==> config.mk <==
export PLATFORM = ihp-sg13g2
export DESIGN_NAME = parking_gate_arbiter
export DESIGN_NICKNAME = d
export VERILOG_FILES = /design/src/rtl/parking_gate_arbiter.sv
export SDC_FILE = /design/constraint.sdc
export NUM_CORES = 1
export LEC_CHECK = 0
export BUFFER_PORTS_ARGS = -buffer_cell sg13g2_buf_2
export CAP_MARGIN = 30
export CORE_ASPECT_RATIO = 0.7
export CORE_MARGIN = 20
export CORE_UTILIZATION = 30
export CTS_CLUSTER_DIAMETER = 50
export CTS_CLUSTER_SIZE = 4
export DETAILED_ROUTE_END_ITERATION = 8
export PLACE_DENSITY = 0.47
export SLEW_MARGIN = 20
export SYNTH_ARGS = -nofsm -noshare
export SYNTH_HDL_FRONTEND = slang
export SYNTH_SLANG_ARGS = --single-unit
==> constraint.sdc <==
create_clock -name clock_in -period 0.9 [get_ports clock_in]
set_input_delay 0.135 -clock clock_in [delete_from_list [all_inputs] [get_ports clock_in]]
set_output_delay 0.135 -clock clock_in [all_outputs]
set_load 0.05 [all_outputs]
==> src/rtl/parking_gate_arbiter.sv <==
// Shares one barrier gate between the entry and exit lanes of a car park:
// round-robin arbitration, open/pass/close sequencing and free-slot tracking.
module parking_gate_arbiter #(
  parameter int CAPACITY    = 8,
  parameter int CNT_W       = 4,
  parameter int OPEN_CYCLES = 16,
  parameter int HOLD_CYCLES = 4
) (
  input  logic             clock_in,
  input  logic             rst_in,
  input  logic             entry_req,
  input  logic             exit_req,
  input  logic             pass_sensor,
  output logic             gate_open,
  output logic             entry_grant,
  output logic             exit_grant,
  output logic [CNT_W-1:0] free_count,
  output logic             full,
  output logic             empty,
  output logic             timeout_pulse
);

  localparam int TMR_MAX = (OPEN_CYCLES > HOLD_CYCLES) ? OPEN_CYCLES : HOLD_CYCLES;
  localparam int TMR_W   = (TMR_MAX > 1) ? $clog2(TMR_MAX) : 1;

  localparam logic [TMR_W-1:0] OPEN_LAST = TMR_W'(OPEN_CYCLES - 1);
  localparam logic [TMR_W-1:0] HOLD_LAST = TMR_W'(HOLD_CYCLES - 1);
  localparam logic [CNT_W-1:0] CAP_CNT   = CNT_W'(CAPACITY);

  typedef enum logic [2:0] {
    S_IDLE,
    S_OPEN_ENTRY,
    S_OPEN_EXIT,
    S_PASSING,
    S_CLOSE
  } state_e;

  typedef enum logic {
    LANE_ENTRY,
    LANE_EXIT
  } lane_e;

  state_e           r_state, w_state_nxt;
  // The most recently granted lane also owns the gate for the whole episode.
  lane_e            r_last_served, w_last_served_nxt;
  logic [TMR_W-1:0] r_timer, w_timer_nxt;
  logic [CNT_W-1:0] r_free_count, w_free_nxt;

  logic r_gate_open, r_entry_grant, r_exit_grant;
  logic r_full, r_empty, r_timeout_pulse;

  logic w_entry_ok, w_exit_ok;
  logic w_timeout_nxt;
  logic w_entry_grant_nxt, w_exit_grant_nxt;

  assign w_entry_ok = entry_req & ~r_full;
  assign w_exit_ok  = exit_req  & ~r_empty;

  always_comb begin
    // NOTE: every signal assigned here gets a default first, so no path can infer a latch.
    w_state_nxt       = r_state;
    w_last_served_nxt = r_last_served;
    w_timer_nxt       = r_timer + 1'b1;
    w_free_nxt        = r_free_count;
    w_timeout_nxt     = 1'b0;

    unique case (r_state)
      S_IDLE: begin
        w_timer_nxt = '0;
        if (w_entry_ok && (!w_exit_ok || r_last_served == LANE_EXIT)) begin
          w_state_nxt       = S_OPEN_ENTRY;
          w_last_served_nxt = LANE_ENTRY;
        end else if (w_exit_ok) begin
          w_state_nxt       = S_OPEN_EXIT;
          w_last_served_nxt = LANE_EXIT;
        end
      end

      S_OPEN_ENTRY, S_OPEN_EXIT: begin
        if (pass_sensor) begin
          w_state_nxt = S_PASSING;
          w_timer_nxt = '0;
        end else if (r_timer == OPEN_LAST) begin
          w_state_nxt   = S_CLOSE;
          w_timer_nxt   = '0;
          w_timeout_nxt = 1'b1;
        end
      end

      S_PASSING: begin
        w_timer_nxt = '0;
        if (!pass_sensor) begin
          w_state_nxt = S_CLOSE;
          // Saturate even though eligibility already keeps the count in range.
          if (r_last_served == LANE_ENTRY) begin
            if (r_free_count != '0) w_free_nxt = r_free_count - 1'b1;
          end else begin
            if (r_free_count != CAP_CNT) w_free_nxt = r_free_count + 1'b1;
          end
        end
      end

      S_CLOSE: begin
        if (r_timer == HOLD_LAST) begin
          w_state_nxt = S_IDLE;
          w_timer_nxt = '0;
        end
      end

      default: begin
        w_state_nxt = S_IDLE;
        w_timer_nxt = '0;
      end
    endcase
  end

  // Outputs are decoded from the next state so they leave the flops directly.
  assign w_entry_grant_nxt = (w_state_nxt == S_OPEN_ENTRY) ||
                             (w_state_nxt == S_PASSING && w_last_served_nxt == LANE_ENTRY);
  assign w_exit_grant_nxt  = (w_state_nxt == S_OPEN_EXIT) ||
                             (w_state_nxt == S_PASSING && w_last_served_nxt == LANE_EXIT);

  always_ff @(posedge clock_in) begin
    // NOTE: sequential state uses non-blocking assignments so every flop samples pre-edge values.
    if (rst_in) begin
      r_state         <= S_IDLE;
      r_last_served   <= LANE_EXIT;
      r_timer         <= '0;
      r_free_count    <= CAP_CNT;
      r_gate_open     <= 1'b0;
      r_entry_grant   <= 1'b0;
      r_exit_grant    <= 1'b0;
      r_full          <= 1'b0;
      r_empty         <= 1'b1;
      r_timeout_pulse <= 1'b0;
    end else begin
      r_state         <= w_state_nxt;
      r_last_served   <= w_last_served_nxt;
      r_timer         <= w_timer_nxt;
      r_free_count    <= w_free_nxt;
      r_gate_open     <= w_entry_grant_nxt | w_exit_grant_nxt;
      r_entry_grant   <= w_entry_grant_nxt;
      r_exit_grant    <= w_exit_grant_nxt;
      r_full          <= (w_free_nxt == '0);
      r_empty         <= (w_free_nxt == CAP_CNT);
      r_timeout_pulse <= w_timeout_nxt;
    end
  end

  assign gate_open     = r_gate_open;
  assign entry_grant   = r_entry_grant;
  assign exit_grant    = r_exit_grant;
  assign free_count    = r_free_count;
  assign full          = r_full;
  assign empty         = r_empty;
  assign timeout_pulse = r_timeout_pulse;

  a_grant_excl: assert property (@(posedge clock_in) disable iff (rst_in)
    !(r_entry_grant && r_exit_grant));
  a_gate_is_or: assert property (@(posedge clock_in) disable iff (rst_in)
    r_gate_open == (r_entry_grant | r_exit_grant));
  a_count_range: assert property (@(posedge clock_in) disable iff (rst_in)
    r_free_count <= CAP_CNT);

endmodule

==> results of run 1 <==
[cell type report]
class                   count  area, sq um
clock inverters             2         10.9
tie cells                  18          131
fillers                   410         3490
multi-input cells          96          991
clock buffers               6         79.8
repair buffers             58          503
inverters                   6         32.7
flip-flops and latches     18          902
[repair_timing]
action | CTS | global route
pin swaps | 12 | 12
setup buffers | 7 | 3
gates resized for setup | 11 | 19
cloned | 0 | 0
setup endpoints to repair | 14 | 18
[state kept, by name, indices dropped and copies added (netlist names)]
name / flops
empty: 1
free_count: 4
exit_grant: 1
timeout_pulse: 1
r_timer: 4
r_state: 3
full: 1
entry_grant: 1
r_last_served: 1
gate_open: 1
[power breakdown]
| group | internal [uW] | switching, uW |
|---|---|---|
| clock | 223 | 191 |
| sequential | 1140 | 24.0 |
| combinational | 159 | 219 |
| total | 1520 | 434 |
[per-layer routing]
layer,vias up,global-route usage
Metal4,0,0
Metal2,512,0.0920
Metal3,16,0.0683
Metal1,587,-
Metal5,-,0
[worst paths after layout]
| kind | from | to | slack [ns] | cells past startpoint |
|---|---|---|---|---|
| max | r_state[1] | free_count[3] | -0.01 | 5 |
| min | pass_sensor | timeout_pulse | 0.09 | 2 |
| max reg2reg | r_state[1] | free_count[3] | -0.01 | 5 |
| min reg2reg | r_timer[0] | r_timer[0] | 0.35 | 2 |
[through the flow]
step | cell area, sq um | std cells
after floorplan | 2100 | 144
after global placement | 2380 | 186
after detailed placement | 2380 | 186
after CTS | 2560 | 201
after global routing | 2650 | 204
final | 2650 | 204
[critical path: cells and delay by family (launching register included)]
kind                   cells  cell delay (ns)
AO/OA/AOI/OAI              1             0.13
buffers and inverters      1             0.10
flip-flops                 1             0.21
AND/OR/NAND/NOR            3             0.36
[cell usage in the layout (no fill, tap or decap), types with 2 or more instances in the layout]
master / n
nand2_2: 5
buf_1: 30
tiehi: 18
nand3_1: 5
nor2b_1: 3
buf_8: 2
xnor2_1: 2
dfrbpq_1: 7
nand2b_1: 2
buf_2: 27
dfrbpq_2: 11
o21ai_1: 9
xor2_1: 2
or2_1: 4
inv_1: 8
nor2b_2: 3
nand2_1: 9
nor2_1: 13
a21oi_2: 4
nor2_2: 5
nor3_2: 3
a21oi_1: 10
buf_4: 5
nor3_1: 2
a221oi_1: 5
[logic make-up (layout without fill, tap and decap cells)]
kind of cell / count (synthesis) / in the layout / synth area share
AOI/OAI and AO/OA: 30 / 30 / 0.158
xor gates and xnor gates: 4 / 4 / 0.0302
and+or+nand+nor: 62 / 62 / 0.281
buffers and inverters: 12 / 72 / 0.0679
DFF: 18 / 18 / 0.458
other: 1 / 18 / 0.00377
==> metrics.md, run 1 <==
| Metric | Value |
|---|---|
| Status | finished with violations |
| Failing checks | setup timing |
| Worst path required time | 0.97 ns |
| Die X | around 140 um |
| Yosys Warn Count | 1 |
| Initial Util | 0.313 |
| Minimum clock period | between 0.9 and 1 ns |
| Top-Level Pins | 15 |
| Max-fanout violation count | 0 |
| Die height | 107 um |
| Post-CTS Hold Buffers | 0 |
| Pwr/cell area | 739 mW/mm^2 |
| Vias | 1115 |
| RSZ-0062 raised after global routing | yes |
| Antenna violations before repair | 0 |
| Post-Synthesis Cells | 127 |
| Routed length on Metal3 | 1.84 mm |
| Number of global-route vias before repair | 1128 |
| Fin util | 0.432 |
| Metal2 WL | 2.12 mm |
| Die ar. | 0.0145 sq mm |
| Layout cell share with drive strength beyond 1 | 0.333 |
| Final slew viol count | 0 |
| HP Class | input port to flip-flop |
| Largest net degree at the start of global routing | 9 |
| Drt first-iter violations | 56 |
| Critical path class | flip-flop to flip-flop |
| WL per Instance | 19.8 um |
| Highest routed layer | Metal4 |
| GRT Total Usage | 0.0394 |
| IO buf count | 14 |
| Worst EP arrival | just under 1 ns |
| Setup TNS Final | -0.0512 ns |
| Sequential element share of the synthesized area | 0.458 |
| Remaining DRCs | 0 |
| Pre-CTS WS | -0.0486 ns |
| Maximum clock frequency | around 1100 MHz |
| List of most frequent post-synthesis cells | dfrbpq_1, nor2_1, a21oi_1, nand2_1, o21ai_1 |
| Diode count | 0 |
| Relative slew slack | 0.926 |
| Setup Skew | 0.00138 ns |
| Final setup viols | 7 |
| Global-route wire length before repair | around 6.3 mm |
| Fin nets | about 210 |
| Mapped Area | 0.00192 sq mm |
| #FFs+latches synth | 18 |
| Max-Cap Viols | 0 |
| Slowest stage cell, crit path | dfrbpq_2 |
| CP cell instances | and2_2 -> nand2_2 -> o21ai_1 -> nand3b_1 -> buf_1 |
| Core area | 0.00614 sq mm |
| # rows | 17 |
| Post-synth top flop | dfrbpq_1 |
| Syn-to-layout area delta | 37.7% |
| Antenna Nets Post-Route | 0 |
| Peak VDD IR | between 0.01 and 0.015 V |
| Period utilisation layout | 1.02 |
| Pre-antenna DRT Iters | 4 |
| Later-pin clock latency in the skew report | about 0.19 ns |
| Top cell type's share of synthesized area | 0.458 |
| Total CTS buffers | 5 |
| Total Power | 1960 uW |
| Largest cells by area after synthesis | dfrbpq_1, a21oi_1, nor2_1, nand2_1, o21ai_1 |
| CTS tree | done |
| Register clock-pin slew on the reported worst setup and hold paths | roughly 0.040 ns |
| Routed wl Metal4 | 83 um |
| Final Hold Vio Count | 0 |
| Vias per inst | 5.47 |
| Grt ovf | 0 |
| Gpl congestion | between 0.4 and 0.5 |
| Critical Path Fanout Max | 6 |
| Clock Tree Root | buf_4 |
| Clock tree buffer depth | 2 |
| Final WS setup | -0.0137 ns |
| Crit end category | flip-flop |
| H-tree Lvls | 2 |
| Min Hold Slack | between 0.09 and 0.1 ns |
| Drt total wl | approximately 4.0 mm |
| Delay of the slowest critical-path stage | 0.21 ns |
| Leak | 0.225 uW |
| Leading area contributor after synthesis | dfrbpq_1 |
| Clock sinks | 18 |
| Tap cells | 0 |
| Cell with the most instances after synthesis | dfrbpq_1 |
| Mean Syn Cell Area | 15.1 sq um |
| Worst-margin pin slew | 0.186 ns |
| Detailed placer's ending HPWL | just under 3 mm |
| Crit path launch type | flip-flop |
| Cell variety after synth | 30 |
No activity file was read; power rests on OpenSTA's default activity.
==> run 2: changes to the inputs <==
--- a/config.mk
+++ b/config.mk
@@ -5,7 +5,6 @@
 export SDC_FILE = /design/constraint.sdc
 export NUM_CORES = 1
 export LEC_CHECK = 0
-export BUFFER_PORTS_ARGS = -buffer_cell sg13g2_buf_2
 export CAP_MARGIN = 30
 export CORE_ASPECT_RATIO = 0.7
 export CORE_MARGIN = 20
@@ -13,7 +12,8 @@
 export CTS_CLUSTER_DIAMETER = 50
 export CTS_CLUSTER_SIZE = 4
 export DETAILED_ROUTE_END_ITERATION = 8
-export PLACE_DENSITY = 0.47
+export DONT_BUFFER_PORTS = 1
+export PLACE_DENSITY = 0.44
 export SLEW_MARGIN = 20
 export SYNTH_ARGS = -nofsm -noshare
 export SYNTH_HDL_FRONTEND = slang
==> constraint.sdc (replaced) <==
create_clock -name clock_in -period 0.8 [get_ports clock_in]
set_input_delay 0.12 -clock clock_in [delete_from_list [all_inputs] [get_ports clock_in]]
set_output_delay 0.12 -clock clock_in [all_outputs]
set_load 0.05 [all_outputs]
==> run 2 against run 1 <==
The run still ends with setup timing unresolved. Final cell count is 3.9% lower. Die area stayed put. Register-to-register slack worse by 0.11 ns. Clock power is 12% higher. Clock skew is 0.0031 ns higher. Design area is 0.55% lower. Hold slack worse by 0.016 ns. Power is 11% higher. Setup slack worse by 0.11 ns. Sequential share of layout area is 0.19 points higher.
==> metrics.md, run 2 (synthesized netlist as in run 1, its figures left out) <==
| Metric | Value |
|---|---|
| Status | finished with violations |
| Failing checks | setup timing |
| Int Pwr | 1700 uW |
| Post-Place Cells | 177 |
| Total CTS buffers | 5 |
| Minimum clock period | ~0.93 ns |
| Most common cell after layout, fill and taps aside | buf_1 |
| Core area | 0.00614 sq mm |
| Die height | between 100 and 150 um |
| Worst path required time | 0.85 ns |
| Clock Tree Root | buf_4 |
| Largest net degree at the start of global routing | 11 |
| WL per Instance | 19.8 um |
| Clock share of power | 0.214 |
| Routed length on Metal3 | 2.01 mm |
| Later-pin clock latency in the skew report | 0.18 ns |
| Vias per inst | slightly above 5 |
| Global-route wire length before repair | around 6.0 mm |
| Peak VDD IR | around 0.005 V |
| Worst-margin pin slew | between 0.2 and 0.25 ns |
| Maximum clock frequency | ~1100 MHz |
| IO buf count | 0 |
| Critical Path Fanout Max | 6 |
| Final WS setup | -0.126 ns |
| Leak | 0.228 uW |
| Crit path launch type | flip-flop |
| Syn-to-layout area delta | 37.0% |
| Antenna Nets Post-Route | 0 |
| Commonest cells after routing, fill and taps aside | buf_1, tiehi, nor2_1, nand2_1, dfrbpq_2 |
| Crit end category | flip-flop |
| P_sw | 466 uW |
| GRT Total Usage | 0.0377 |
| CTS tree | done |
| Worst EP arrival | 0.98 ns |
| H-tree Lvls | 2 |
| # rows | 17 |
| Routed wl Metal4 | about 34 um |
| Final cell count without fillers | 196 |
| Gpl congestion | 0.495 |
| Clock sinks | 18 |
| Diode count | 0 |
| Clock tree buffer depth | 2 |
| Antenna violations before repair | 0 |
| Tap cells | 0 |
| Combinational share of power | 0.158 |
| Top-Level Pins | 15 |
| Drt total wl | 3.89 mm |
| Metal2 WL | 1.84 mm |
| Number of global-route vias before repair | ~1100 |
| Relative slew slack | 0.910 |
| Final setup viols | 17 |
| CP cell instances | and2_2 -> nand2_2 -> buf_4 -> a21oi_1 -> a221oi_1 -> a22oi_1 |
| Die X | 136 um |
| Total Power | 2160 uW |
| Vias | 1014 |
| Die ar. | 0.0145 sq mm |
| Drt first-iter violations | 46 |
| Critical path class | flip-flop to flip-flop |
| Initial Util | 0.313 |
| Grt ovf | 0 |
| Setup Skew | 0.00452 ns |
| Pwr/cell area | 821 mW/mm^2 |
| Final slew viol count | 0 |
| Period utilisation layout | 1.16 |
| Fin nets | 200 |
| Layout cell share with drive strength beyond 1 | 0.276 |
| RSZ-0062 raised after global routing | yes |
| Slowest stage cell, crit path | dfrbpq_2 |
| Delay of the slowest critical-path stage | 0.22 ns |
| Detailed placer's ending HPWL | ~3.0 mm |
| Max-fanout violation count | 0 |
| Seq pwr share | 0.628 |
| Final Hold Vio Count | 0 |
| HP Class | input port to flip-flop |
| Pre-antenna DRT Iters | 4 |
| Max-Cap Viols | 0 |
| Remaining DRCs | 0 |
| Register clock-pin slew on the reported worst setup and hold paths | ~0.04 ns |
| Switching Share | 0.215 |
## run 2: cell type report
cell class	count	area (sq um)
clock buffer	6	79.8
clock inverter	2	10.9
fill	407	3500
inverter	6	36.3
multi-input combinational	96	983
sequential	18	902
tie	18	131
timing repair buffer	50	492
## run 2: repair_timing
item,in CTS,in global routing
endpoints found under the setup margin,20,21
gates resized for setup,15,13
setup buffers,3,7
hold buffers,1,2
hold endpoints to repair,6,5
pin swaps,4,18
## run 2: critical path: cells and delay by family, from the launching register on
family                 cells  cell delay [ns]
DFF                        1             0.22
AOI/OAI and AO/OA          3             0.24
buffers and inverters      1             0.12
and+or+nand+nor            2             0.21
## run 2: stage by stage
step	TNS, ns	cell area [sq um]	setup slack, ns	hold slack, ns	util
detailed placement	-1.67	2330	-0.139	0.183	0.379
global placement	-1.52	2330	-0.128	0.183	0.379
floorplan	-0.711	2110	-0.105	0.180	-
CTS	-1.45	2490	-0.121	-0.0149	0.406
finish	-1.52	2630	-0.126	0.0777	0.429
global route	-2.75	2630	-0.201	0.0820	0.429
## run 2: power groups by stage
stage / Sequential [uW] / Clock (uW) / Combinational, uW
after CTS: 1360 / 485 / 308
after floorplan: 1360 / 0 / 223
after detailed placement: 1370 / 0 / 288
after global routing: 1360 / 519 / 377
final: 1360 / 462 / 342
after global placement: 1370 / 0 / 289
## run 2: final timing paths
path	start	slack, ns	endpoint	cells after the start
worst max-delay path	r_state[0]	-0.13	empty	6
worst min-delay path	rst_in	0.08	r_state[0]	2
worst max register to register	r_state[0]	-0.13	empty	6
worst min register to register	r_state[2]	0.32	timeout_pulse	1
## run 2: per-layer routing
metal / GRT usage / part of all wire / vias up
Metal5: 0 / 0 / -
Metal3: 0.0731 / 0.52 / 6
Metal1: - / - / 571
Metal4: 0 / 0.0087 / 0
Metal2: 0.0779 / 0.47 / 437
==> run 3: changes to the inputs <==
--- a/config.mk
+++ b/config.mk
@@ -13,7 +13,7 @@
 export CTS_CLUSTER_SIZE = 4
 export DETAILED_ROUTE_END_ITERATION = 8
 export DONT_BUFFER_PORTS = 1
-export PLACE_DENSITY = 0.44
+export PLACE_DENSITY = 0.52
 export SLEW_MARGIN = 20
 export SYNTH_ARGS = -nofsm -noshare
 export SYNTH_HDL_FRONTEND = slang
==> run 3 against run 2 <==
The run still ends with setup timing unresolved. Maximum frequency decreased by 4.4%. Non-clock buffer count up 12. Final cell count increased by 6.1%. Core utilization up 1.8 points. Die area unchanged. Design area grew 4.1%. Sequential cell count did not move. Clock skew is 0.0047 ns higher. Combinational power rose by 9.9%. Critical path type unchanged. Critical endpoint unchanged. Highest routed layer unchanged.
==> metrics.md, run 3 (synthesized netlist as in run 1, its figures left out) <==
| Metric | Value |
|---|---|
| CP cell instances | and2_2 -> nand2_2 -> o21ai_1 -> buf_1 -> buf_1 -> a22oi_1 |
| Fin nets | between 200 and 250 |
| IO buf count | 0 |
| DP Area | about 0.0023 sq mm |
| Top-Level Pins | 15 |
| WL per Instance | 19.8 um |
| Hold depth | 2 |
| Relative slew slack | 0.906 |
| Max-Cap Viols | 0 |
| Hold path start | rst_in |
| Detailed placer's ending HPWL | 2.94 mm |
| Gpl congestion | 0.471 |
| Final slew viol count | 0 |
| Syn-to-layout area delta | 42.6% |
| Crit path launch type | flip-flop |
| Routed length on Metal3 | 1.94 mm |
| FF-to-FF End | empty |
| Max-fanout violation count | 0 |
| Tap cells | 0 |
| Largest net degree at the start of global routing | 9 |
| RSZ-0062 raised after global routing | yes |
| R2R cell count | 6 |
| Core area | 0.00614 sq mm |
| Maximum clock frequency | between 1000 and 1500 MHz |
| Pre-CTS WS | -0.157 ns |
| Clock tree buffer depth | 2 |
| Crit end category | flip-flop |
| Status | finished with violations |
| Final Hold Vio Count | 0 |
| Final instance area | 0.00274 sq mm |
| # rows | 17 |
| Initial Util | 0.313 |
| Die X | 136 um |
| Register clock-pin slew on the reported worst setup and hold paths | 0.05 ns |
| Antenna violations before repair | 0 |
| Int Pwr | approximately 1700 uW |
| Layout cell share with drive strength beyond 1 | 0.317 |
| HP Class | input port to flip-flop |
| Hold endpoint | r_state[0] |
| Switching Share | 0.229 |
| Peak VDD IR | 0.00618 V |
| Commonest cells after routing, fill and taps aside | buf_1, tiehi, buf_2, nor2_1, dfrbpq_2 |
| Delay of the slowest critical-path stage | 0.23 ns |
| Diode count | 0 |
| Die ar. | 0.0145 sq mm |
| Vias per inst | 5.19 |
| Antenna Nets Post-Route | 0 |
| Die height | roughly 110 um |
| Seq pwr share | 0.614 |
| Failing checks | setup timing |
| Minimum clock period | 0.968 ns |
| Clock share of power | 0.216 |
| Most common cell after layout, fill and taps aside | buf_1 |
| Worst EP arrival | 1.03 ns |
| Total CTS buffers | 5 |
| Global-route wire length before repair | about 6.2 mm |
| Critical path class | flip-flop to flip-flop |
| Worst path required time | 0.86 ns |
| Grt ovf | 0 |
| Remaining DRCs | 0 |
| Crit-path most repeated cell | buf_1 |
| Final setup viols | 18 |
| Number of global-route vias before repair | 1075 |
| Final WS setup | -0.168 ns |
| Pre-antenna DRT Iters | 4 |
| Routed wl Metal4 | 7 um |
| Drt first-iter violations | 33 |
| Vias | 1080 |
| R2r setup slk | -0.17 ns |
| Pwr/cell area | between 800 and 900 mW/mm^2 |
| Drt total wl | 4.12 mm |
| Period utilisation layout | 1.21 |
| H-tree Lvls | 2 |
| Critical Path Fanout Max | 6 |
| Reg-to-reg startpoint | r_state[0] |
| P_sw | slightly above 500 uW |
| Metal2 WL | 2.18 mm |
| Leak | 0.225 uW |
| Clock sinks | 18 |
| Clock Tree Root | buf_4 |
| Slowest stage cell, crit path | dfrbpq_2 |
| Setup Skew | 0.00923 ns |
| GRT Total Usage | 0.0388 |
| CTS tree | done |
| Later-pin clock latency in the skew report | 0.19 ns |
| Worst-margin pin slew | 0.235 ns |
| Combinational share of power | 0.170 |
run 3: critical path: cells and delay by family, from the launching register on:
kind,cells,cell delay (ns)
flip-flops,1,0.23
AND/OR/NAND/NOR,2,0.23
AO/OA/AOI/OAI,2,0.20
buffers and inverters,2,0.17
run 3: how the worst max path moves through the flow:
stage	startpoint	to	slack, ns	cells after the start
after floorplan	free_count[1]	empty	-0.10	5
after global placement	r_state[0]	free_count[2]	-0.15	6
after detailed placement	r_state[0]	free_count[2]	-0.16	6
after CTS	r_state[0]	empty	-0.12	5
after global routing	r_timer[0]	gate_open	-0.23	6
final	r_state[0]	empty	-0.17	6
run 3: timing repair:
| item | 4_1_cts | 5_1_grt |
|---|---|---|
| endpoints found under the setup margin | 19 | 20 |
| endpoints found under the hold margin | 6 | 0 |
| setup buffers | 10 | 7 |
| gates resized for setup | 15 | 26 |
| hold buffers | 2 | 0 |
| pin swaps | 19 | 21 |
run 3: power by group through the flow:
| stage | logic [uW] | registers [uW] | clock network (uW) |
|---|---|---|---|
| 3_5_place_dp | 285 | 1370 | 0 |
| 2_1_floorplan | 223 | 1360 | 0 |
| 3_3_place_gp | 278 | 1370 | 0 |
| 4_1_cts | 321 | 1360 | 496 |
| 6_report | 376 | 1360 | 480 |
| 5_1_grt | 414 | 1370 | 536 |
run 3: through the flow:
step | utilization | cells | setup TNS (ns) | power [uW] | hold slack, ns
after floorplan | - | 144 | -0.711 | 1590 | 0.180
after global placement | 0.382 | 185 | -1.75 | 1650 | 0.187
after detailed placement | 0.382 | 185 | -1.96 | 1650 | 0.188
after CTS | 0.419 | 203 | -1.65 | 2170 | 0.0803
after global routing | 0.447 | 208 | -3.22 | 2310 | 0.0735
final | 0.447 | 208 | -2.08 | 2220 | 0.0842
run 3: layer usage:
metal / global-route usage / share of wire / vias up
Metal1: - / - / 592
Metal2: 0.0917 / 0.53 / 484
Metal4: 0 / 0.0017 / 0
Metal3: 0.0666 / 0.47 / 4
Metal5: 0 / 0 / -
run 3: final cells by class:
class / count / area (sq um)
Clock buffer: 6 / 79.8
Sequential cell: 18 / 904
Fill cell: 388 / 3390
Inverter: 6 / 34.5
Multi-Input combinational cell: 96 / 1030
Timing Repair Buffer: 62 / 555
Tie cell: 18 / 131
Clock inverter: 2 / 10.9
